The PDK used here is ASAP7 with modified .lib files: the timing, capacitance and power values were changed, while the .lef, .gds and wire RC files are unchanged. All results below are for the modified .lib, and differ from what the original PDK gives.

**src/rtl/semaphore_pkg.sv**
```systemverilog
// Shared traffic-light definitions: lamp phase encoding and default phase lengths,
// used by both the semaphore controller and its monitor so the two cannot drift.
package semaphore_pkg;

    typedef enum logic [1:0] {
        PH_DARK   = 2'd0,
        PH_RED    = 2'd1,
        PH_YELLOW = 2'd2,
        PH_GREEN  = 2'd3
    } phase_t;

    localparam int RED_CYCLES_DEF    = 51;
    localparam int YELLOW_CYCLES_DEF = 11;
    localparam int GREEN_CYCLES_DEF  = 31;

    // DARK->RED is the only way into the cycle; the lit phases rotate R->Y->G->R.
    function automatic logic legal_step(input phase_t from_ph, input phase_t to_ph);
        return (from_ph == PH_DARK   && to_ph == PH_RED)    ||
               (from_ph == PH_RED    && to_ph == PH_YELLOW) ||
               (from_ph == PH_YELLOW && to_ph == PH_GREEN)  ||
               (from_ph == PH_GREEN  && to_ph == PH_RED);
    endfunction

endpackage

```
**src/rtl/semaphore_monitor_if.sv**
```systemverilog
// Lamp samples into the monitor and decoded phase/statistics/error flags out of it.
// master = lamp driver / observer side, slave = the monitor itself.
interface semaphore_monitor_if #(
    parameter int CNT_W = 8
);
    import semaphore_pkg::*;

    logic             red;
    logic             yellow;
    logic             green;
    logic             clear_err;

    phase_t           phase;
    logic [CNT_W-1:0] phase_len;
    logic             phase_done;
    logic [CNT_W-1:0] last_len;
    logic [15:0]      cycles_done;
    logic             err_onehot;
    logic             err_order;
    logic             err_duration;
    logic             error;

    modport master (
        output red, yellow, green, clear_err,
        input  phase, phase_len, phase_done, last_len, cycles_done,
        input  err_onehot, err_order, err_duration, error
    );

    modport slave (
        input  red, yellow, green, clear_err,
        output phase, phase_len, phase_done, last_len, cycles_done,
        output err_onehot, err_order, err_duration, error
    );

endinterface

```
**src/rtl/sat_counter.sv**
```systemverilog
// Saturating up-counter with synchronous clear and load-to-1 (clear > load > inc).
// Latency: 1 cycle; backpressure: none, holds at all-ones instead of wrapping.
module sat_counter #(
    parameter int W = 8
) (
    input  logic         clk,
    input  logic         reset,
    input  logic         clr,
    input  logic         load_one,
    input  logic         inc,
    output logic [W-1:0] cnt
);

    always_ff @(posedge clk or posedge reset) begin
        if (reset) begin
            cnt <= '0;
        end else if (clr) begin
            cnt <= '0;
        end else if (load_one) begin
            cnt <= W'(1);
        end else if (inc && (cnt != '1)) begin
            cnt <= cnt + W'(1);
        end
    end

endmodule

```
**src/rtl/semaphore_monitor.sv**
```systemverilog
// Passive lamp-protocol monitor: decodes phase, measures phase lengths, flags one-hot/order/duration faults.
// Latency: 1 cycle from lamp sample to all outputs; backpressure: none, every sample is consumed.
module semaphore_monitor
    import semaphore_pkg::*;
#(
    parameter int RED_CYCLES    = RED_CYCLES_DEF,
    parameter int YELLOW_CYCLES = YELLOW_CYCLES_DEF,
    parameter int GREEN_CYCLES  = GREEN_CYCLES_DEF,
    parameter int CNT_W         = 8
) (
    input  logic                clk,
    input  logic                reset,
    semaphore_monitor_if.slave  mon
);

    localparam logic [CNT_W-1:0] RED_REQ    = CNT_W'(RED_CYCLES);
    localparam logic [CNT_W-1:0] YELLOW_REQ = CNT_W'(YELLOW_CYCLES);
    localparam logic [CNT_W-1:0] GREEN_REQ  = CNT_W'(GREEN_CYCLES);

    phase_t           phase_q, phase_d, lamp_ph;
    logic [CNT_W-1:0] len_q, last_q, last_d, req_len;
    logic [15:0]      cyc_q, cyc_d;
    logic             done_q, done_d;
    logic             eoh_q, eord_q, edur_q, err_q;
    logic             eoh_d, eord_d, edur_d;
    logic             v_oh, v_ord, v_dur;
    logic             cnt_clr, cnt_load, cnt_inc;
    logic             is_dark, is_multi;

    assign is_dark  = ~(mon.red | mon.yellow | mon.green);
    assign is_multi = (mon.red & mon.yellow) | (mon.red & mon.green) | (mon.yellow & mon.green);

    always_comb begin
        lamp_ph = PH_GREEN;
        if (mon.red) begin
            lamp_ph = PH_RED;
        end else if (mon.yellow) begin
            lamp_ph = PH_YELLOW;
        end
    end

    always_comb begin
        case (phase_q)
            PH_RED:    req_len = RED_REQ;
            PH_YELLOW: req_len = YELLOW_REQ;
            PH_GREEN:  req_len = GREEN_REQ;
            default:   req_len = '0;
        endcase
    end

    always_comb begin
        phase_d  = phase_q;
        done_d   = 1'b0;
        last_d   = last_q;
        cyc_d    = cyc_q;
        v_oh     = 1'b0;
        v_ord    = 1'b0;
        v_dur    = 1'b0;
        cnt_clr  = 1'b0;
        cnt_load = 1'b0;
        cnt_inc  = 1'b0;

        if (is_multi) begin
            v_oh = 1'b1;
        end else if (is_dark) begin
            // Controller disabled mid-phase: report the partial length, skip checks.
            if (phase_q != PH_DARK) begin
                done_d  = 1'b1;
                last_d  = len_q;
                phase_d = PH_DARK;
                cnt_clr = 1'b1;
            end
        end else if (lamp_ph == phase_q) begin
            cnt_inc = 1'b1;
            // Equality before the increment catches only the first excess sample.
            if (len_q == req_len) begin
                v_dur = 1'b1;
            end
        end else begin
            if (phase_q != PH_DARK) begin
                done_d = 1'b1;
                last_d = len_q;
                if (len_q < req_len) begin
                    v_dur = 1'b1;
                end
            end
            if (!legal_step(phase_q, lamp_ph)) begin
                v_ord = 1'b1;
            end
            if (phase_q == PH_GREEN && lamp_ph == PH_RED) begin
                cyc_d = cyc_q + 16'd1;
            end
            phase_d  = lamp_ph;
            cnt_load = 1'b1;
        end

        eoh_d  = (eoh_q  & ~mon.clear_err) | v_oh;
        eord_d = (eord_q & ~mon.clear_err) | v_ord;
        edur_d = (edur_q & ~mon.clear_err) | v_dur;
    end

    sat_counter #(
        .W (CNT_W)
    ) u_phase_len (
        .clk      (clk),
        .reset    (reset),
        .clr      (cnt_clr),
        .load_one (cnt_load),
        .inc      (cnt_inc),
        .cnt      (len_q)
    );

    always_ff @(posedge clk or posedge reset) begin
        if (reset) begin
            phase_q <= PH_DARK;
            done_q  <= 1'b0;
            last_q  <= '0;
            cyc_q   <= '0;
            eoh_q   <= 1'b0;
            eord_q  <= 1'b0;
            edur_q  <= 1'b0;
            err_q   <= 1'b0;
        end else begin
            phase_q <= phase_d;
            done_q  <= done_d;
            last_q  <= last_d;
            cyc_q   <= cyc_d;
            eoh_q   <= eoh_d;
            eord_q  <= eord_d;
            edur_q  <= edur_d;
            err_q   <= eoh_d | eord_d | edur_d;
        end
    end

    assign mon.phase        = phase_q;
    assign mon.phase_len    = len_q;
    assign mon.phase_done   = done_q;
    assign mon.last_len     = last_q;
    assign mon.cycles_done  = cyc_q;
    assign mon.err_onehot   = eoh_q;
    assign mon.err_order    = eord_q;
    assign mon.err_duration = edur_q;
    assign mon.error        = err_q;

endmodule

```
**src/flat_wrapper.sv**
```systemverilog
// flat-port wrapper written by rule: the top's interface ports become plain ports
module semaphore_monitor_flat import semaphore_pkg::*;
#(
    parameter int RED_CYCLES    = RED_CYCLES_DEF,
    parameter int YELLOW_CYCLES = YELLOW_CYCLES_DEF,
    parameter int GREEN_CYCLES  = GREEN_CYCLES_DEF,
    parameter int CNT_W         = 8
)
  (clk, reset, mon_red, mon_yellow, mon_green, mon_clear_err, mon_phase, mon_phase_len, mon_phase_done, mon_last_len, mon_cycles_done, mon_err_onehot, mon_err_order, mon_err_duration, mon_error);
  semaphore_monitor_if #(.CNT_W(CNT_W)) mon_i ();
  input  logic clk;
  input  logic reset;
  input wire logic [$bits(mon_i.red)-1:0] mon_red;
  input wire logic [$bits(mon_i.yellow)-1:0] mon_yellow;
  input wire logic [$bits(mon_i.green)-1:0] mon_green;
  input wire logic [$bits(mon_i.clear_err)-1:0] mon_clear_err;
  output wire logic [$bits(mon_i.phase)-1:0] mon_phase;
  output wire logic [$bits(mon_i.phase_len)-1:0] mon_phase_len;
  output wire logic [$bits(mon_i.phase_done)-1:0] mon_phase_done;
  output wire logic [$bits(mon_i.last_len)-1:0] mon_last_len;
  output wire logic [$bits(mon_i.cycles_done)-1:0] mon_cycles_done;
  output wire logic [$bits(mon_i.err_onehot)-1:0] mon_err_onehot;
  output wire logic [$bits(mon_i.err_order)-1:0] mon_err_order;
  output wire logic [$bits(mon_i.err_duration)-1:0] mon_err_duration;
  output wire logic [$bits(mon_i.error)-1:0] mon_error;
  assign mon_i.red = mon_red;
  assign mon_i.yellow = mon_yellow;
  assign mon_i.green = mon_green;
  assign mon_i.clear_err = mon_clear_err;
  assign mon_phase = mon_i.phase;
  assign mon_phase_len = mon_i.phase_len;
  assign mon_phase_done = mon_i.phase_done;
  assign mon_last_len = mon_i.last_len;
  assign mon_cycles_done = mon_i.cycles_done;
  assign mon_err_onehot = mon_i.err_onehot;
  assign mon_err_order = mon_i.err_order;
  assign mon_err_duration = mon_i.err_duration;
  assign mon_error = mon_i.error;
  semaphore_monitor #(.RED_CYCLES(RED_CYCLES), .YELLOW_CYCLES(YELLOW_CYCLES), .GREEN_CYCLES(GREEN_CYCLES), .CNT_W(CNT_W)) u_core (.clk(clk), .reset(reset), .mon(mon_i));
endmodule
```
**config.mk**
```make
export PLATFORM = asap7
export DESIGN_NAME = semaphore_monitor_flat
export DESIGN_NICKNAME = d
export VERILOG_FILES = /design/src/rtl/semaphore_pkg.sv /design/src/rtl/semaphore_monitor_if.sv /design/src/rtl/sat_counter.sv /design/src/rtl/semaphore_monitor.sv /design/src/flat_wrapper.sv
export SDC_FILE = /design/constraint.sdc
export NUM_CORES = 1
export LEC_CHECK = 0
export ABC_AREA = 1
export BUFFER_PORTS_ARGS = -buffer_cell BUFx2_ASAP7_75t_R
export CORE_MARGIN = 3
export CORE_UTILIZATION = 39
export CORNER = TC
export CTS_BUF_LIST = BUFx8_ASAP7_75t_R
export DETAILED_ROUTE_END_ITERATION = 12
export PLACE_DENSITY = 0.7
export SLEW_MARGIN = 20
export SYNTH_ARGS = -nofsm -noshare
export SYNTH_HDL_FRONTEND = slang
export SYNTH_SLANG_ARGS = --single-unit
export TC_NLDM_LIB_FILES = /design/modified/asap7sc7p5t_AO_RVT_TT_nldm_211120.lib /design/modified/asap7sc7p5t_INVBUF_RVT_TT_nldm_220122.lib /design/modified/asap7sc7p5t_OA_RVT_TT_nldm_211120.lib /design/modified/asap7sc7p5t_SIMPLE_RVT_TT_nldm_211120.lib /design/modified/asap7sc7p5t_SEQ_RVT_TT_nldm_220123.lib
```
**constraint.sdc**
```tcl
# times in ps, capacitances in fF
create_clock -name clk -period 375 [get_ports clk]
set_input_delay 37.5 -clock clk [delete_from_list [all_inputs] [get_ports clk]]
set_output_delay 37.5 -clock clk [all_outputs]
set_load 5 [all_outputs]
```
**asap7_excerpts/config.mk**
```make
# Excerpt of asap7/config.mk
# The design's config.mk overrides what is set with ?=.
export DONT_USE_CELLS          = *x1p*_ASAP7* *xp*_ASAP7*
export DONT_USE_CELLS          += SDF* ICG*
export MIN_ROUTING_LAYER       ?= M2
export MIN_CLK_ROUTING_LAYER   ?= M4
export MAX_ROUTING_LAYER       ?= M7
```
**asap7_excerpts/tech.lef**
```lef
# Excerpt of asap7/lef/asap7_tech_1x_201209.lef
LAYER M1
  TYPE ROUTING ;
  DIRECTION VERTICAL ;
  PITCH 0.036 ;
  WIDTH 0.018 ;
END M1
LAYER M2
  TYPE ROUTING ;
  DIRECTION HORIZONTAL ;
  WIDTH 0.018 ;
  PITCH 0.045 0.036 ;
END M2
LAYER M3
  TYPE ROUTING ;
  DIRECTION VERTICAL ;
  PITCH 0.036 ;
  WIDTH 0.018 ;
END M3
LAYER M4
  TYPE ROUTING ;
  DIRECTION HORIZONTAL ;
  PITCH 0.048 ;
  WIDTH 0.024 ;
END M4
LAYER M5
  TYPE ROUTING ;
  DIRECTION VERTICAL ;
  PITCH 0.048 ;
  WIDTH 0.024 ;
END M5
LAYER M6
  TYPE ROUTING ;
  DIRECTION HORIZONTAL ;
  PITCH 0.064 ;
  WIDTH 0.032 ;
END M6
LAYER M7
  TYPE ROUTING ;
  DIRECTION VERTICAL ;
  PITCH 0.064 ;
  WIDTH 0.032 ;
  TYPE ROUTING ;
  DIRECTION VERTICAL ;
END M7
# Excerpt of asap7/lef/asap7sc7p5t_28_R_1x_220121a.lef
SITE asap7sc7p5t
  CLASS CORE ;
  SIZE 0.054 BY 0.270 ;
END asap7sc7p5t
```
**asap7_excerpts/setRC.tcl**
```tcl
# Excerpt of asap7/setRC.tcl
# Resistance in kohm and capacitance in fF, per um of wire. Final timing uses extracted values instead.
set_layer_rc -layer M2 -resistance 4.62311E-02 -capacitance 1.84542E-01
set_layer_rc -layer M3 -resistance 3.63251E-02 -capacitance 1.53955E-01
set_layer_rc -layer M4 -resistance 2.03083E-02 -capacitance 1.89434E-01
set_layer_rc -layer M5 -resistance 1.93005E-02 -capacitance 1.71593E-01
set_layer_rc -layer M6 -resistance 1.18619E-02 -capacitance 1.76146E-01
set_layer_rc -layer M7 -resistance 1.25311E-02 -capacitance 1.47030E-01
set_wire_rc -signal -resistance 3.23151E-02 -capacitance 1.73323E-01
set_wire_rc -clock -resistance 5.13971E-02 -capacitance 1.44549E-01
```
**asap7_excerpts/modified/cells.lib**
```liberty
/* Modified .lib (not the original ASAP7 values) */
/* An excerpt, not the whole library; the values are the modified ones that the flow read. It holds,
   for a selection of cell families, the type with the most total area after synthesis (run 1). It
   also covers part of the worst setup path after layout (run 1). Some of that path's arcs have
   their delay table, with only the index points near the path's slews and loads. Of an arc's
   conditions, only those that set its delay on the path are kept. Further tables are examples, with
   their first few index points only. Units and nominal conditions, the same in each file, are given
   once. Everything else is left out. */
/* /design/modified/asap7sc7p5t_AO_RVT_TT_nldm_211120.lib (modified) */
library (asap7sc7p5t_AO_RVT_TT_nldm_211120) {
  delay_model : table_lookup;
  capacitive_load_unit (1,ff);
  leakage_power_unit : "1pW";
  time_unit : "1ps";
  voltage_unit : "1V";
  nom_voltage : 0.7;
  lu_table_template (delay_template_7x7_x1) {
    variable_1 : input_net_transition;
    variable_2 : total_output_net_capacitance;
  }
  cell (AO21x1_ASAP7_75t_R) {
    area : 0.08748;
    leakage_power () {
      value : 101.92;
    }
    pin (Y) {
      direction : output;
      function : "(A1 * A2) + (B)";
      max_capacitance : 46.08;
      timing () {
        related_pin : "A1";
        timing_sense : positive_unate;
        timing_type : combinational;
        cell_rise (delay_template_7x7_x1) {
          index_1 ("5, 10, 20");
          index_2 ("0.72, 1.44");
          values ( \
            "21.2039, 25.3657", \
            "22.6128, 26.7726", \
            "25.2009, 29.3651" \
          );
        }
      }
    }
    pin (A1) {
      direction : input;
      capacitance : 0.606067;
    }
    pin (A2) {
      direction : input;
      capacitance : 0.621322;
    }
    pin (B) {
      direction : input;
      capacitance : 0.622103;
    }
  }
}
/* /design/modified/asap7sc7p5t_INVBUF_RVT_TT_nldm_220122.lib (modified) */
library (asap7sc7p5t_INVBUF_RVT_TT_nldm_211120) {
  lu_table_template (delay_template_7x7_x1) {
    variable_1 : input_net_transition;
    variable_2 : total_output_net_capacitance;
  }
  cell (BUFx6f_ASAP7_75t_R) {
    area : 0.1458;
    leakage_power () {
      value : 380.623;
    }
    pin (Y) {
      direction : output;
      function : "A";
      max_capacitance : 184.32;
      timing () {
        related_pin : "A";
        timing_sense : positive_unate;
        timing_type : combinational;
        cell_rise (delay_template_7x7_x1) {
          index_1 ("5, 10");
          index_2 ("2.88, 5.76, 11.52");
          values ( \
            "14.6889, 17.1104, 21.3629", \
            "16.4199, 18.8364, 23.095" \
          );
        }
      }
    }
    pin (A) {
      direction : input;
      capacitance : 1.16678;
    }
  }
  cell (INVx1_ASAP7_75t_R) {
    area : 0.04374;
    leakage_power () {
      value : 66.5064;
    }
    pin (Y) {
      direction : output;
      function : "!A";
      max_capacitance : 46.08;
    }
    pin (A) {
      direction : input;
      capacitance : 0.657124;
    }
  }
  cell (INVx8_ASAP7_75t_R) {
    area : 0.1458;
    pin (Y) {
      direction : output;
      function : "!A";
      max_capacitance : 368.64;
      timing () {
        related_pin : "A";
        timing_sense : negative_unate;
        timing_type : combinational;
        cell_fall (delay_template_7x7_x1) {
          index_1 ("40, 80, 160");
          index_2 ("5.76, 11.52");
          values ( \
            "13.1056, 17.8431", \
            "17.0136, 23.6274", \
            "21.9525, 30.8462" \
          );
        }
      }
    }
    pin (A) {
      direction : input;
      capacitance : 4.8872;
    }
  }
}
/* /design/modified/asap7sc7p5t_OA_RVT_TT_nldm_211120.lib (modified) */
library (asap7sc7p5t_OA_RVT_TT_nldm_211120) {
  lu_table_template (delay_template_7x7_x1) {
    variable_1 : input_net_transition;
    variable_2 : total_output_net_capacitance;
  }
  cell (OA21x2_ASAP7_75t_R) {
    area : 0.10206;
    pin (Y) {
      direction : output;
      function : "(A1 * B) + (A2 * B)";
      max_capacitance : 92.16;
      timing () {
        related_pin : "B";
        timing_sense : positive_unate;
        timing_type : combinational;
        when : "(A1 * !A2)";
        cell_rise (delay_template_7x7_x1) {
          index_1 ("20, 40, 80");
          index_2 ("1.44, 2.88, 5.76");
          values ( \
            "17.6627, 20.2317, 24.6987", \
            "20.5066, 23.1069, 27.613", \
            "24.7749, 27.4459, 32.0026" \
          );
        }
      }
    }
    pin (A1) {
      direction : input;
      capacitance : 0.599059;
    }
    pin (A2) {
      direction : input;
      capacitance : 0.631682;
    }
    pin (B) {
      direction : input;
      capacitance : 0.618466;
    }
  }
  cell (OAI21x1_ASAP7_75t_R) {
    area : 0.11664;
    leakage_power () {
      value : 229.739;
    }
    pin (Y) {
      direction : output;
      function : "(!A1 * !A2) + (!B)";
      max_capacitance : 46.08;
    }
    pin (A1) {
      direction : input;
      capacitance : 1.20139;
    }
    pin (A2) {
      direction : input;
      capacitance : 1.0287;
    }
    pin (B) {
      direction : input;
      capacitance : 1.35075;
    }
  }
}
/* /design/modified/asap7sc7p5t_SIMPLE_RVT_TT_nldm_211120.lib (modified) */
library (asap7sc7p5t_SIMPLE_RVT_TT_nldm_211120) {
  lu_table_template (delay_template_7x7_x1) {
    variable_1 : input_net_transition;
    variable_2 : total_output_net_capacitance;
  }
  power_lut_template (power_template_7x7_x1) {
    variable_1 : input_transition_time;
    variable_2 : total_output_net_capacitance;
  }
  cell (AND2x2_ASAP7_75t_R) {
    area : 0.08748;
    leakage_power () {
      value : 206.705;
    }
    pin (Y) {
      direction : output;
      function : "(A * B)";
      max_capacitance : 92.16;
      timing () {
        related_pin : "A";
        timing_sense : positive_unate;
        timing_type : combinational;
        cell_rise (delay_template_7x7_x1) {
          index_1 ("5, 10, 20");
          index_2 ("1.44, 2.88");
          values ( \
            "24.3308, 28.8174", \
            "25.8474, 30.3205", \
            "28.738, 33.2034" \
          );
        }
      }
    }
    pin (A) {
      direction : input;
      capacitance : 0.401161;
    }
    pin (B) {
      direction : input;
      capacitance : 0.436847;
    }
  }
  cell (NAND2x1_ASAP7_75t_R) {
    area : 0.08748;
    leakage_power () {
      value : 143.24;
    }
    pin (Y) {
      direction : output;
      function : "(!A) + (!B)";
      max_capacitance : 46.08;
      timing () {
        related_pin : "B";
        timing_sense : negative_unate;
        timing_type : combinational;
        cell_rise (delay_template_7x7_x1) {
          index_1 ("40, 80, 160");
          index_2 ("0.72, 1.44");
          values ( \
            "14.9318, 18.9103", \
            "20.2883, 25.7851", \
            "28.1368, 35.5248" \
          );
        }
      }
      internal_power () {
        related_pin : "B";
        rise_power (power_template_7x7_x1) {
          index_1 ("5, 10, 20");
          index_2 ("0.72, 1.44");
          values ( \
            "0.178383, 0.185479", \
            "0.171366, 0.176925", \
            "0.164423, 0.168653" \
          );
        }
      }
    }
    pin (A) {
      direction : input;
      capacitance : 0.990183;
    }
    pin (B) {
      direction : input;
      capacitance : 0.990331;
    }
  }
  cell (NOR2x1_ASAP7_75t_R) {
    area : 0.08748;
    leakage_power () {
      value : 68.9328;
    }
    pin (Y) {
      direction : output;
      function : "(!A * !B)";
      max_capacitance : 46.08;
      timing () {
        related_pin : "B";
        timing_sense : negative_unate;
        timing_type : combinational;
        cell_fall (delay_template_7x7_x1) {
          index_1 ("20, 40, 80, 160");
          index_2 ("0.72, 1.44, 2.88");
          values ( \
            "10.1634, 12.9057, 17.2843", \
            "13.2921, 17.0297, 22.7977", \
            "17.5639, 22.5856, 30.5408", \
            "23.4684, 30.3207, 41.1438" \
          );
        }
      }
    }
    pin (A) {
      direction : input;
      capacitance : 1.23167;
    }
    pin (B) {
      direction : input;
      capacitance : 1.25113;
    }
  }
  cell (OR3x1_ASAP7_75t_R) {
    area : 0.08748;
    leakage_power () {
      value : 165.961;
    }
    pin (Y) {
      direction : output;
      function : "(A) + (B) + (C)";
      max_capacitance : 46.08;
      timing () {
        related_pin : "A";
        timing_sense : positive_unate;
        timing_type : combinational;
        cell_fall (delay_template_7x7_x1) {
          index_1 ("10, 20");
          index_2 ("11.52, 23.04");
          values ( \
            "47.3175, 74.2889", \
            "49.4021, 76.3646" \
          );
        }
      }
    }
    pin (A) {
      direction : input;
      capacitance : 0.550103;
    }
    pin (B) {
      direction : input;
      capacitance : 0.514348;
    }
    pin (C) {
      direction : input;
      capacitance : 0.514614;
    }
  }
  cell (TIEHIx1_ASAP7_75t_R) {
    area : 0.04374;
    leakage_power () {
      value : 1.6046;
    }
    pin (H) {
      direction : output;
      function : "1";
    }
  }
  cell (XOR2x2_ASAP7_75t_R) {
    area : 0.16038;
    leakage_power () {
      value : 234.509;
    }
    pin (Y) {
      direction : output;
      function : "(A * !B) + (!A * B)";
      max_capacitance : 92.16;
      timing () {
        related_pin : "A";
        timing_sense : positive_unate;
        timing_type : combinational;
        when : "!B";
        cell_rise (delay_template_7x7_x1) {
          index_1 ("5, 10");
          index_2 ("1.44, 2.88");
          values ( \
            "19.4857, 22.7904", \
            "20.5062, 23.8086" \
          );
        }
      }
      internal_power () {
        related_pin : "B";
        when : "!A";
        rise_power (power_template_7x7_x1) {
          index_1 ("5, 10, 20");
          index_2 ("1.44, 2.88, 5.76");
          values ( \
            "0.251535, 0.259401, 0.269457", \
            "0.247975, 0.256276, 0.266471", \
            "0.244434, 0.251826, 0.257746" \
          );
        }
      }
    }
    pin (A) {
      direction : input;
      capacitance : 0.755086;
    }
    pin (B) {
      direction : input;
      capacitance : 0.797065;
    }
  }
}
/* /design/modified/asap7sc7p5t_SEQ_RVT_TT_nldm_220123.lib (modified) */
library (asap7sc7p5t_SEQ_RVT_TT_nldm_220123) {
  lu_table_template (delay_template_7x7) {
    variable_1 : input_net_transition;
    variable_2 : total_output_net_capacitance;
  }
  power_lut_template (passive_power_template_7x1) {
    variable_1 : input_transition_time;
  }
  cell (DFFASRHQNx1_ASAP7_75t_R) {
    area : 0.37908;
    leakage_power () {
      value : 507.857;
    }
    pin (QN) {
      direction : output;
      function : "IQN";
      max_capacitance : 46.08;
      timing () {
        related_pin : "CLK";
        timing_sense : non_unate;
        timing_type : rising_edge;
        cell_rise (delay_template_7x7) {
          index_1 ("10, 20");
          index_2 ("5.76, 11.52");
          values ( \
            "72.7546, 94.6053", \
            "75.7773, 97.6464" \
          );
        }
      }
    }
    pin (CLK) {
      direction : input;
      capacitance : 0.555479;
      internal_power () {
        when : "(!D * !RESETN * !SETN * !QN)";
        rise_power (passive_power_template_7x1) {
          index_1 ("5, 10");
          values ( \
            "0.347118, 0.34334" \
          );
        }
      }
    }
    pin (D) {
      direction : input;
      capacitance : 0.674015;
    }
    pin (RESETN) {
      direction : input;
      capacitance : 0.887748;
    }
    pin (SETN) {
      direction : input;
      capacitance : 1.29534;
    }
    ff (IQN,IQNN) {
      clear : "!SETN";
      clocked_on : "CLK";
      next_state : "!D";
      preset : "!RESETN";
    }
  }
}
```
The following results are with the modified .lib, not the original.
== Cells and area after synthesis (run 1), for the excerpt's cell types ==
Instances and area
  DFFASRHQNx1: count 39, total area 14.784 sq um
  XOR2x2: count 20, total area 3.208 sq um
  NAND2x1: count 35, total area 3.062 sq um
  OAI21x1: count 26, total area 3.033 sq um
  INVx1: count 46, total area 2.012 sq um
  OR3x1: count 22, total area 1.925 sq um
  OA21x2: count 15, total area 1.531 sq um
  NOR2x1: count 14, total area 1.225 sq um
  BUFx6f: count 5, total area 0.729 sq um
  AND2x2: count 3, total area 0.262 sq um
  AO21x1: count 3, total area 0.262 sq um
  INVx8: count 1, total area 0.146 sq um
  TIEHIx1: count 1, total area 0.044 sq um
  other types (11): count 40, total area 4.272 sq um
  total: count 270, total area 36.494 sq um

== Cell delays on the worst setup path of the routed design (run 1) ==
Loads are pin plus wire capacitance. Wire resistance can move a delay away from a plain table lookup.
Launch
  path kind: reg2reg
  launch clock arrival: 48.7 ps
Arc by arc
  DFFASRHQNx1: arc CLK -> QN, transitions rise -> rise, input wire delay 0.0 ps, input slew 17.8 ps, load 9.10 fF, cell delay 87.5 ps
  INVx8: arc A -> Y, transitions rise -> fall, input wire delay 0.6 ps, input slew 85.3 ps, load 7.44 fF, cell delay 19.1 ps
  OAI21x1: arc B -> Y, transitions fall -> rise, input wire delay 0.4 ps, input slew 23.9 ps, load 1.32 fF, cell delay 8.9 ps
  INVx2: arc A -> Y, transitions rise -> fall, input wire delay 0.1 ps, input slew 18.7 ps, load 1.29 fF, cell delay 9.0 ps
  OAI21x1: arc A1 -> Y, transitions fall -> rise, input wire delay 0.1 ps, input slew 9.2 ps, load 6.34 fF, cell delay 23.3 ps
  NOR2x1: arc B -> Y, transitions rise -> fall, input wire delay 0.3 ps, input slew 44.3 ps, load 0.71 fF, cell delay 13.7 ps
  OR3x1: arc A -> Y, transitions fall -> fall, input wire delay 0.1 ps, input slew 13.5 ps, load 16.88 fF, cell delay 58.5 ps
  NAND2x1: arc B -> Y, transitions fall -> rise, input wire delay 3.1 ps, input slew 92.9 ps, load 0.88 fF, cell delay 22.8 ps
  OA21x2: arc B -> Y, transitions rise -> rise, input wire delay 0.1 ps, input slew 24.4 ps, load 0.79 fF, cell delay 17.1 ps
At the end point
  arrival: 313.4 ps
  required time: 408.2 ps
  path slack: 94.8 ps

The following results are with the modified .lib, not the original.
==> results.sh, run 1 <==
export IMPL_status="finished clean"
export IMPL_rsz0062_at_grt="no"
export IMPL_synth_cells=270
export IMPL_power_density_nw_per_um2=16100
export IMPL_synth_seq_area_share_pct=40.5
export IMPL_gp_congestion=0.515
export IMPL_crit_slowest_cell="DFFASRHQNx1"
export IMPL_coreArea_um2=88.2
export IMPL_via_per_inst=5.88
export IMPL_worst_pin_slew_ps=214
export IMPL_path_class="flop to flop"
export IMPL_setup_viol=0
export IMPL_m3_wirelength_um=324
export IMPL_yosysMostFrequentCell="INVx1"
export IMPL_grtUsageTotal_pct=3.54
export IMPL_place_inst=409
export IMPL_m2Wirelength_um=286
export IMPL_cts_tree="built"
export IMPL_cp_depth=8
export IMPL_clock_skew_ps=3.45
export IMPL_startpoint="u_core.mon.phase[0]$_DFFE_PP0P_"
export IMPL_startpoint_type="flop"
export IMPL_critical_path_buf_inv_count=2
export IMPL_ir_drop_mv=4.78
export IMPL_final_nets=354
export IMPL_slowest_delay_ps=87
export IMPL_fp_dieArea_um2=246
export IMPL_rrSetupSlack_ps=95
export IMPL_crit_top_cell="OAI21x1"
export IMPL_initialDrtViolationCount=57
export IMPL_p_total_uw=690
export IMPL_hp_class="input port to flop"
export IMPL_cts_resized=0
export IMPL_grt_pass1_vias=2228
export IMPL_synth_top_flop_cell="DFFASRHQNx1"
export IMPL_cts_htree_levels=2
export IMPL_fmax_mhz=3570
export IMPL_worstPathArrival_ps=313
export IMPL_p_leak_uw=0.0423
export IMPL_hpwl_um=574
export IMPL_fp_dieH_um=15.7
export IMPL_p_sw_uw=297
export IMPL_relSlewSlack_pct=33.1
export IMPL_io_pins=45
export IMPL_worstPathRequired_ps=408
export IMPL_post_route_drc_count=0
export IMPL_dp_slack_ps=93.4
export IMPL_r2r_end="u_core.mon.last_len[6]$_DFFE_PP0P_"
export IMPL_r2r_start="u_core.mon.phase[0]$_DFFE_PP0P_"
export IMPL_grt_max_degree=40
export IMPL_period_needed_ps=280
export IMPL_vias=2450
export IMPL_cp_max_fo=17
export IMPL_yosysTopAreaCellShare_pct=40.5
export IMPL_period_share_pct=74.7
export IMPL_cts_setup_buffers=0
export IMPL_route_m4_wl_um=73
export IMPL_pwr_share_clk_pct=14.8
export IMPL_yosys_cell_types_count=24
export IMPL_port_buffers=44
export IMPL_clock_path_buffers=2
export IMPL_grt_pass1_wl_mm=1.13
export IMPL_slew_viol_final=0
export IMPL_cp_top_family="simple AND/OR/NAND/NOR gates"
export IMPL_yosys_warnings=1
export IMPL_hold_viol=0
export IMPL_worstRegToRegCells=8
export IMPL_synthArstFlopShare_pct=100
export IMPL_p_sw_share_pct=43.1
export IMPL_wire_per_inst_um=1.71
export IMPL_initial_core_util_pct=41.4
export IMPL_synth_area_per_cell_um2=0.135
export IMPL_ctsHoldBuffers=0
export IMPL_cts_root_buf="BUFx8"
export IMPL_core_rowCount=34
export IMPL_ys_ff_latch=39
export IMPL_fin_tns_setup_ps=0
export IMPL_n_antenna_cell=0
export IMPL_endpoint_kind="flop"
export IMPL_ant_nets=0
export IMPL_clk_pin_slew_ps=18
export IMPL_synthTopCellsByCount="INVx1 (46), DFFASRHQNx1 (39), NAND2x1 (35)"
export IMPL_insertion_delay_ps=50
export IMPL_die_w_um=15.7
export IMPL_layout_drive_gt1_share_pct=31.8
export IMPL_maxCapViolations=0
export IMPL_first_pass_iters=2
export IMPL_grt_ovfl_total=0
export IMPL_hold_start="mon_clear_err"
export IMPL_syn_cell_area_um2=36.5
export IMPL_clock_sinks=39
export IMPL_finalNonFillerCells=417
export IMPL_share_comb_of_total_power_pct=47.7
export IMPL_wl_um=712
export IMPL_p_seq_share_pct=37.5
export IMPL_setup_slack_ps=94.8
export IMPL_critical_path_cell_chain="INVx8, OAI21x1, INVx2, OAI21x1, NOR2x1, OR3x1, NAND2x1, OA21x2"
export IMPL_yosys_area_top_type="DFFASRHQNx1"
export IMPL_cts_made_buffers=5
export IMPL_area_growth_pct=17.5
export IMPL_intPower_uw=393
export IMPL_endpoint="u_core.mon.last_len[6]$_DFFE_PP0P_"
export IMPL_synth_area_leaders="DFFASRHQNx1 (41%), XOR2x2 (8.8%), NAND2x1 (8.4%)"
-- through the flow --
step / area (um^2) / utilization (%) / hold slack [ps]
6_report: 42.9 / 48.6 / 20.9
5_1_grt: 42.9 / 48.6 / 20.5
4_1_cts: 42.9 / 48.6 / 20.0
3_5_place_dp: 41.8 / 47.4 / 51.9
3_3_place_gp: 41.8 / 47.4 / 51.2
2_1_floorplan: 38.2 / - / 50.4
-- cell families after synthesis --
logic type	share of synthesized area [%]
AO/OA/AOI/OAI	13.5
XOR/XNOR	9.23
buffers and inverters	11.9
flip-flops	40.5
other	0.120
AND/OR/NAND/NOR	24.7
-- final cells by class --
| type | instances | area, um^2 |
|---|---|---|
| sequential | 39 | 14.8 |
| fill | 474 | 45.4 |
| clock inverter | 3 | 0.219 |
| timing repair buffer | 44 | 3.21 |
| tap | 68 | 1.98 |
| inverter | 57 | 2.78 |
| tie | 39 | 1.71 |
| clock buffer | 5 | 0.875 |
| multi-input combinational | 162 | 17.3 |
-- metal layers --
metal | GRT usage [%] | share of wire [%] | up-vias
M7 | 0 | 0 | -
M6 | 0 | 0 | 0
M5 | 1.05 | 3.9 | 0
M4 | 1.76 | 10 | 24
M3 | 6.53 | 46 | 124
M2 | 7.95 | 40 | 1353
M1 | - | - | 949
-- worst register-to-register path, stage delays in order (launching register included) --
cell	delay (ps)
DFFASRHQNx1	87
INVx8	20
OAI21x1	9
INVx2	9
OAI21x1	23
NOR2x1	14
OR3x1	59
NAND2x1	26
OA21x2	17
-- power groups by stage --
stage | clock, uW | sequential, uW | combinational [uW]
2_1_floorplan | 0 | 249 | 299
3_3_place_gp | 0 | 262 | 332
3_5_place_dp | 0 | 263 | 334
4_1_cts | 104 | 259 | 335
5_1_grt | 108 | 262 | 347
6_report | 102 | 258 | 329
-- worst min-delay path by stage --
stage                                                  to  slack (ps)  cells past startpoint
floorplan           u_core.u_phase_len.cnt[3]$_DFFE_PP0P_          50                      1
global placement    u_core.u_phase_len.cnt[3]$_DFFE_PP0P_          51                      1
detailed placement  u_core.u_phase_len.cnt[3]$_DFFE_PP0P_          52                      1
CTS                        u_core.mon.err_order$_DFF_PP0_          20                      4
global route               u_core.mon.err_order$_DFF_PP0_          21                      4
finish                     u_core.mon.err_order$_DFF_PP0_          21                      4
-- registers in the layout, summed over array words and instances (netlist names) --
| name | count |
|---|---|
| u_core.mon.cycles_done | 16 |
| u_core.mon.last_len | 8 |
| u_core.u_phase_len.cnt | 8 |
| u_core.mon.phase | 2 |
| u_core.mon.err_duration | 1 |
| u_core.mon.err_onehot | 1 |
| u_core.mon.err_order | 1 |
| u_core.mon.error | 1 |
| u_core.mon.phase_done | 1 |
-- placed cells by master, fill, tap and decap left out, types with 2 or more instances in the layout --
master / n
INVx1: 45
BUFx2: 44
DFFASRHQNx1: 39
TIEHIx1: 39
NAND2x1: 35
OAI21x1: 26
OR3x1: 22
XOR2x2: 20
OA21x2: 15
NOR2x1: 14
INVx2: 11
OR4x1: 11
BUFx8: 5
OR2x2: 4
NAND2x2: 4
AND2x2: 3
AO21x1: 3
NAND3x1: 3
INVx4: 2
(Power assumes the default switching activity.)
==> run 2, diff against run 1 <==
--- a/config.mk
+++ b/config.mk
@@ -5,7 +5,7 @@
 export SDC_FILE = /design/constraint.sdc
 export NUM_CORES = 1
 export LEC_CHECK = 0
-export ABC_AREA = 1
+export ABC_AREA = 0
 export BUFFER_PORTS_ARGS = -buffer_cell BUFx2_ASAP7_75t_R
 export CORE_MARGIN = 3
 export CORE_UTILIZATION = 39
==> constraint.sdc (replaced) <==
# times in ps, capacitances in fF
create_clock -name clk -period 290 [get_ports clk]
set_input_delay 29 -clock clk [delete_from_list [all_inputs] [get_ports clk]]
set_output_delay 29 -clock clk [all_outputs]
set_load 5 [all_outputs]
The following results are with the modified .lib, not the original.
==> run 2 against run 1 <==
Maximum frequency decreased by 3.0%. First-iteration DRC count down 25%. Clock-buffer cell count did not move. Hold slack got worse by 11 ps. Core utilization up 3.6 points.
==> results.sh, run 2 <==
export IMPL_area_growth_pct=26.9
export IMPL_cts_htree_levels=2
export IMPL_crit_slowest_cell="DFFASRHQNx1"
export IMPL_hpwl_um=579
export IMPL_worstPathRequired_ps=321
export IMPL_layout_common_cells="BUFx2 (45), INVx1 (40), DFFASRHQNx1 (39), TIEHIx1 (39), BUFx3 (22)"
export IMPL_grt_max_degree=40
export IMPL_finalNonFillerCells=411
export IMPL_critical_path_buf_inv_count=2
export IMPL_synthArstFlopShare_pct=100
export IMPL_clk_pin_slew_ps=17
export IMPL_relSlewSlack_pct=37.8
export IMPL_rrSetupSlack_ps=1
export IMPL_hp_class="input port to flop"
export IMPL_final_nets=350
export IMPL_hold_start="mon_clear_err"
export IMPL_vias=2428
export IMPL_layout_drive_gt1_share_pct=39.1
export IMPL_fin_tns_setup_ps=0
export IMPL_hold_ws_ps=9.59
export IMPL_startpoint="u_core.mon.phase[0]$_DFFE_PP0P_"
export IMPL_grt_pass1_wl_mm=1.12
export IMPL_grtUsageTotal_pct=3.69
export IMPL_cts_made_buffers=5
export IMPL_clock_path_buffers=2
export IMPL_status="finished clean"
export IMPL_die_w_um=15.3
export IMPL_initialDrtViolationCount=43
export IMPL_rsz0062_at_grt="yes"
export IMPL_clock_sinks=39
export IMPL_grt_pass1_vias=2255
export IMPL_initial_core_util_pct=41.1
export IMPL_setup_viol=0
export IMPL_worst_pin_slew_ps=199
export IMPL_final_common_cell="BUFx2"
export IMPL_largest_reg_flops=16
export IMPL_period_share_pct=99.7
export IMPL_gp_congestion=0.556
export IMPL_first_pass_iters=4
export IMPL_period_needed_ps=289
export IMPL_via_per_inst=5.91
export IMPL_slew_viol_final=0
export IMPL_n_antenna_cell=0
export IMPL_yosysTopAreaCellShare_pct=43.5
export IMPL_p_leak_uw=0.0422
export IMPL_synth_seq_area_share_pct=43.5
export IMPL_yosys_area_top_type="DFFASRHQNx1"
export IMPL_ys_ff_latch=39
export IMPL_fmax_mhz=3460
export IMPL_endpoint_kind="flop"
export IMPL_clock_skew_ps=2.89
export IMPL_r2r_start="u_core.mon.phase[0]$_DFFE_PP0P_"
export IMPL_io_pins=45
export IMPL_n_fill_cell=454
export IMPL_path_class="flop to flop"
export IMPL_synth_area_per_cell_um2=0.142
export IMPL_yosys_cell_types_count=39
export IMPL_crit_top_cell="AO21x1"
export IMPL_hold_path_end="u_core.mon.err_duration$_DFF_PP0_"
export IMPL_coreArea_um2=82.8
export IMPL_synth_top_flop_cell="DFFASRHQNx1"
export IMPL_fp_dieH_um=15.3
export IMPL_cp_top_family="compound AO/OA/AOI/OAI gates"
export IMPL_wl_um=717
export IMPL_worstRegToRegCells=7
export IMPL_dp_slack_ps=-6.69
export IMPL_maxCapViolations=0
export IMPL_synth_area_leaders="DFFASRHQNx1 (43%), XNOR2x2 (6.6%), INVx1 (5.0%)"
export IMPL_synth_cells=240
export IMPL_post_route_drc_count=0
export IMPL_slowest_delay_ps=67
export IMPL_core_rowCount=33
export IMPL_wire_per_inst_um=1.74
export IMPL_power_density_nw_per_um2=13400
export IMPL_hold_viol=0
export IMPL_yosys_warnings=1
export IMPL_holdPathStages=3
export IMPL_startpoint_type="flop"
export IMPL_syn_cell_area_um2=34.0
export IMPL_fp_dieArea_um2=235
export IMPL_cts_root_buf="BUFx8"
export IMPL_cp_max_fo=4
export IMPL_r2r_end="u_core.mon.error$_DFF_PP0_"
export IMPL_ir_drop_mv=3.48
export IMPL_grt_ovfl_total=0
export IMPL_worstPathArrival_ps=320
export IMPL_place_inst=401
export IMPL_port_buffers=44
export IMPL_synthTopCellsByCount="DFFASRHQNx1 (39), INVx1 (39), OR3x1 (18)"
export IMPL_critical_path_cell_chain="BUFx3, INVx3, AO21x1, AO21x1, AO221x1, AO32x2, NAND3x2"
export IMPL_insertion_delay_ps=48
export IMPL_setup_slack_ps=1.00
export IMPL_ant_nets=0
export IMPL_cts_tree="built"
-- run 2: worst reg2reg max path, stage delays in order (launching register included) --
cell	delay [ps]
DFFASRHQNx1	67
BUFx3	28
INVx3	8
AO21x1	30
AO21x1	30
AO221x1	39
AO32x2	57
NAND3x2	14
-- run 2: repair_timing --
item | CTS | global route
gates resized for setup | 0 | 1
pin swaps | 0 | 1
setup buffers | 1 | 0
hold endpoints to repair | 1 | 0
setup endpoints to repair | 1 | 2
hold buffers | 1 | 0
-- run 2: how the worst max path moves through the flow --
stage | to | slack [ps] | cells after the start
finish | u_core.mon.error$_DFF_PP0_ | 1 | 7
floorplan | u_core.mon.error$_DFF_PP0_ | -6 | 7
detailed placement | u_core.mon.error$_DFF_PP0_ | -7 | 6
CTS | u_core.mon.error$_DFF_PP0_ | 2 | 6
global placement | u_core.mon.error$_DFF_PP0_ | -3 | 6
global route | u_core.u_phase_len.cnt[0]$_DFFE_PP0P_ | -4 | 7
-- run 2: power breakdown --
part / total [uW] / switching [uW] / internal (uW)
registers: 241 / 28.9 / 212
clock network: 124 / 58.5 / 65.4
logic: 213 / 122 / 90.7
-- run 2: cell families after synthesis --
kind of cell	share of synthesized area, %
AOI/OAI and AO/OA	16.9
xor gates and xnor gates	7.63
adders and majority gates	0.386
buffers and inverters	10.3
DFF	43.5
other	0.129
and+or+nand+nor	21.2
-- run 2: per-layer routing --
metal	wire length, um	vias to the layer above	track usage (%)
M7	0	-	0
M6	0	0	0
M5	48	0	1.70
M4	46	39	0.912
M3	357	107	7.79
M2	264	1323	7.45
M1	-	959	-
-- run 2: area by class of cell --
type	count	area [um^2]	area share, %
repair buffers	71	5.79	13.4
tie cells	39	1.71	3.95
flip-flops and latches	39	14.8	34.3
multi-input cells	142	15.7	36.3
clock buffers	5	0.875	2.03
clock inverters	3	0.160	0.372
inverters	46	2.26	5.24
well taps	66	1.92	4.46
-- run 2: per-stage QoR --
stage	power (uW)	area (um^2)	util, %
6_report	578	43.2	52.1
3_5_place_dp	459	41.9	50.6
3_3_place_gp	458	41.9	50.6
4_1_cts	582	43.1	52.1
2_1_floorplan	403	35.6	-
5_1_grt	596	43.2	52.1
==> run 3, diff against run 2 <==
--- a/config.mk
+++ b/config.mk
@@ -7,12 +7,13 @@
 export LEC_CHECK = 0
 export ABC_AREA = 0
 export BUFFER_PORTS_ARGS = -buffer_cell BUFx2_ASAP7_75t_R
+export CORE_ASPECT_RATIO = 1.2
 export CORE_MARGIN = 3
 export CORE_UTILIZATION = 39
 export CORNER = TC
 export CTS_BUF_LIST = BUFx8_ASAP7_75t_R
 export DETAILED_ROUTE_END_ITERATION = 12
-export PLACE_DENSITY = 0.7
+export PLACE_DENSITY = 0.64
 export SLEW_MARGIN = 20
 export SYNTH_ARGS = -nofsm -noshare
 export SYNTH_HDL_FRONTEND = slang
The following results are with the modified .lib, not the original.
==> run 3 against run 2 <==
The run now ends with negative setup slack unresolved. Worst setup slack worse by 1.5 ps. Cell count up 1.2%. Clock power up 5%. Routed wire length up 0.28%. Critical path depth unchanged. Sequential share of layout area down 0.10 points. Total power up 0.86%. Non-clock buffer count down 1. Sequential power about the same. Combinational power about the same. Sequential cell count unchanged. Core utilization up 0.38 points. Largest power group unchanged. Highest routed layer unchanged.
==> results.sh, run 3 (same netlist as run 2, synthesis figures left out) <==
export IMPL_via_per_inst=5.80
export IMPL_initialDrtViolationCount=57
export IMPL_m2Wirelength_um=261
export IMPL_initial_core_util_pct=41.3
export IMPL_endpoint_kind="flop"
export IMPL_slew_viol_final=0
export IMPL_grt_pass1_vias=2256
export IMPL_p_leak_uw=0.0420
export IMPL_status="finished, violations left"
export IMPL_coreArea_um2=82.4
export IMPL_period_needed_ps=291
export IMPL_cts_made_buffers=5
export IMPL_clock_skew_ps=3.02
export IMPL_cts_htree_levels=2
export IMPL_dp_slack_ps=-5.60
export IMPL_route_m4_wl_um=90
export IMPL_io_pins=45
export IMPL_finalNonFillerCells=416
export IMPL_failed_checks="negative setup slack"
export IMPL_period_share_pct=100
export IMPL_fmax_mhz=3440
export IMPL_relSlewSlack_pct=37.3
export IMPL_worstPathArrival_ps=324
export IMPL_m3_wirelength_um=352
export IMPL_core_rowCount=36
export IMPL_place_inst=403
export IMPL_grt_ovfl_total=0
export IMPL_clock_path_buffers=2
export IMPL_power_density_nw_per_um2=13500
export IMPL_vias=2411
export IMPL_die_w_um=14.5
export IMPL_startpoint_type="flop"
export IMPL_port_buffers=44
export IMPL_layout_drive_gt1_share_pct=39.5
export IMPL_fp_dieH_um=16.2
export IMPL_n_antenna_cell=0
export IMPL_clk_pin_slew_ps=17
export IMPL_setup_viol=1
export IMPL_clock_sinks=39
export IMPL_crit_slowest_cell="DFFASRHQNx1"
export IMPL_maxCapViolations=0
export IMPL_post_route_drc_count=0
export IMPL_utilization_pct=52.5
export IMPL_cts_tree="built"
export IMPL_cts_root_buf="BUFx8"
export IMPL_highest_signal_layer="M5"
export IMPL_fp_dieArea_um2=236
export IMPL_area_growth_pct=27.3
export IMPL_largest_reg_flops=16
export IMPL_slowest_delay_ps=57
export IMPL_layout_common_cells="BUFx2 (45), DFFASRHQNx1 (39), TIEHIx1 (39)"
export IMPL_ir_drop_mv=3.86
export IMPL_critical_path_cell_chain="BUFx3, XOR2x1, AO211x2, AO21x1, AO221x1, AO32x2, NAND3x2"
export IMPL_worstPathRequired_ps=323
export IMPL_final_common_cell="BUFx2"
export IMPL_worst_pin_slew_ps=201
export IMPL_cp_max_fo=2
export IMPL_rsz0062_at_grt="yes"
export IMPL_final_nets=349
export IMPL_hold_viol=0
export IMPL_insertion_delay_ps=49
export IMPL_grtUsageTotal_pct=3.75
export IMPL_wire_per_inst_um=1.73
export IMPL_wl_um=719
export IMPL_ant_nets=0
export IMPL_first_pass_iters=4
export IMPL_gp_congestion=0.534
export IMPL_path_class="flop to flop"
export IMPL_setup_slack_ps=-0.543
export IMPL_fin_tns_setup_ps=-0.543
export IMPL_grt_pass1_wl_mm=1.15
export IMPL_hp_class="input port to flop"
export IMPL_hpwl_um=567
export IMPL_grt_max_degree=40
-- run 3: changes by cell type in the layout (fill, tap and decap cells not counted), sizes merged --
cell | previous run | this run
BUF | 76 | 75
-- run 3: timing repair --
action / CTS / global route
hold buffers: 1 / 0
hold endpoints to repair: 1 / 0
endpoints found under the setup margin: 2 / 6
setup buffers: 2 / 2
resized for setup: 0 / 2
gates cloned: 0 / 0
pin swaps: 1 / 2
-- run 3: worst paths after layout --
kind / start / to / slack, ps / cells after the start
max in group asynchronous: reset / u_core.mon.cycles_done[0]$_DFFE_PP0P_ / 222 / 2
worst max-delay path: u_core.mon.phase[0]$_DFFE_PP0P_ / u_core.mon.error$_DFF_PP0_ / -0.5 / 7
min in group asynchronous: reset / u_core.mon.cycles_done[15]$_DFFE_PP0P_ / 27 / 2
worst max register to register: u_core.mon.phase[0]$_DFFE_PP0P_ / u_core.mon.error$_DFF_PP0_ / -0.5 / 7
worst min register to register: u_core.mon.err_duration$_DFF_PP0_ / u_core.mon.err_duration$_DFF_PP0_ / 52 / 1
worst min-delay path: mon_clear_err / u_core.mon.err_duration$_DFF_PP0_ / 7 / 3
-- run 3: worst max-delay path, delay by kind of cell (launching register included) --
| kind | cells | cell delay, ps |
|---|---|---|
| flip-flops | 1 | 57 |
| AND/OR/NAND/NOR | 1 | 14 |
| XOR/XNOR | 1 | 22 |
| AO/OA/AOI/OAI | 4 | 157 |
| buffers and inverters | 1 | 25 |
-- run 3: report_power, final --
part	switching [uW]	leakage, uW	total (uW)	internal, uW
clock network	63.3	0.00138	130	66.4
registers	28.4	0.0116	240	212
logic	121	0.0290	213	91.2
-- run 3: per-layer routing --
metal | vias to the layer above | GRT usage (%)
M3 | 110 | 7.51
M5 | 0 | 0.757
M1 | 956 | -
M7 | - | 0
M6 | 0 | 0
M2 | 1324 | 7.43
M4 | 21 | 2.57
-- run 3: area by class of cell --
cell class / instances / area (um^2)
multi-input cells: 142 / 15.7
well taps: 72 / 2.10
inverters: 46 / 2.26
clock buffers: 5 / 0.875
tie cells: 39 / 1.71
fillers: 451 / 39.1
repair buffers: 70 / 5.70
clock inverters: 3 / 0.204
flip-flops and latches: 39 / 14.8
-- run 3: per-stage QoR --
| step | area (um^2) | power (uW) | hold slack, ps |
|---|---|---|---|
| 2_1_floorplan | 35.6 | 403 | 24.8 |
| 5_1_grt | 43.3 | 605 | 6.21 |
| 4_1_cts | 43.1 | 589 | 6.05 |
| 6_report | 43.3 | 583 | 6.93 |
| 3_3_place_gp | 41.7 | 458 | 44.7 |
| 3_5_place_dp | 41.7 | 458 | 44.7 |
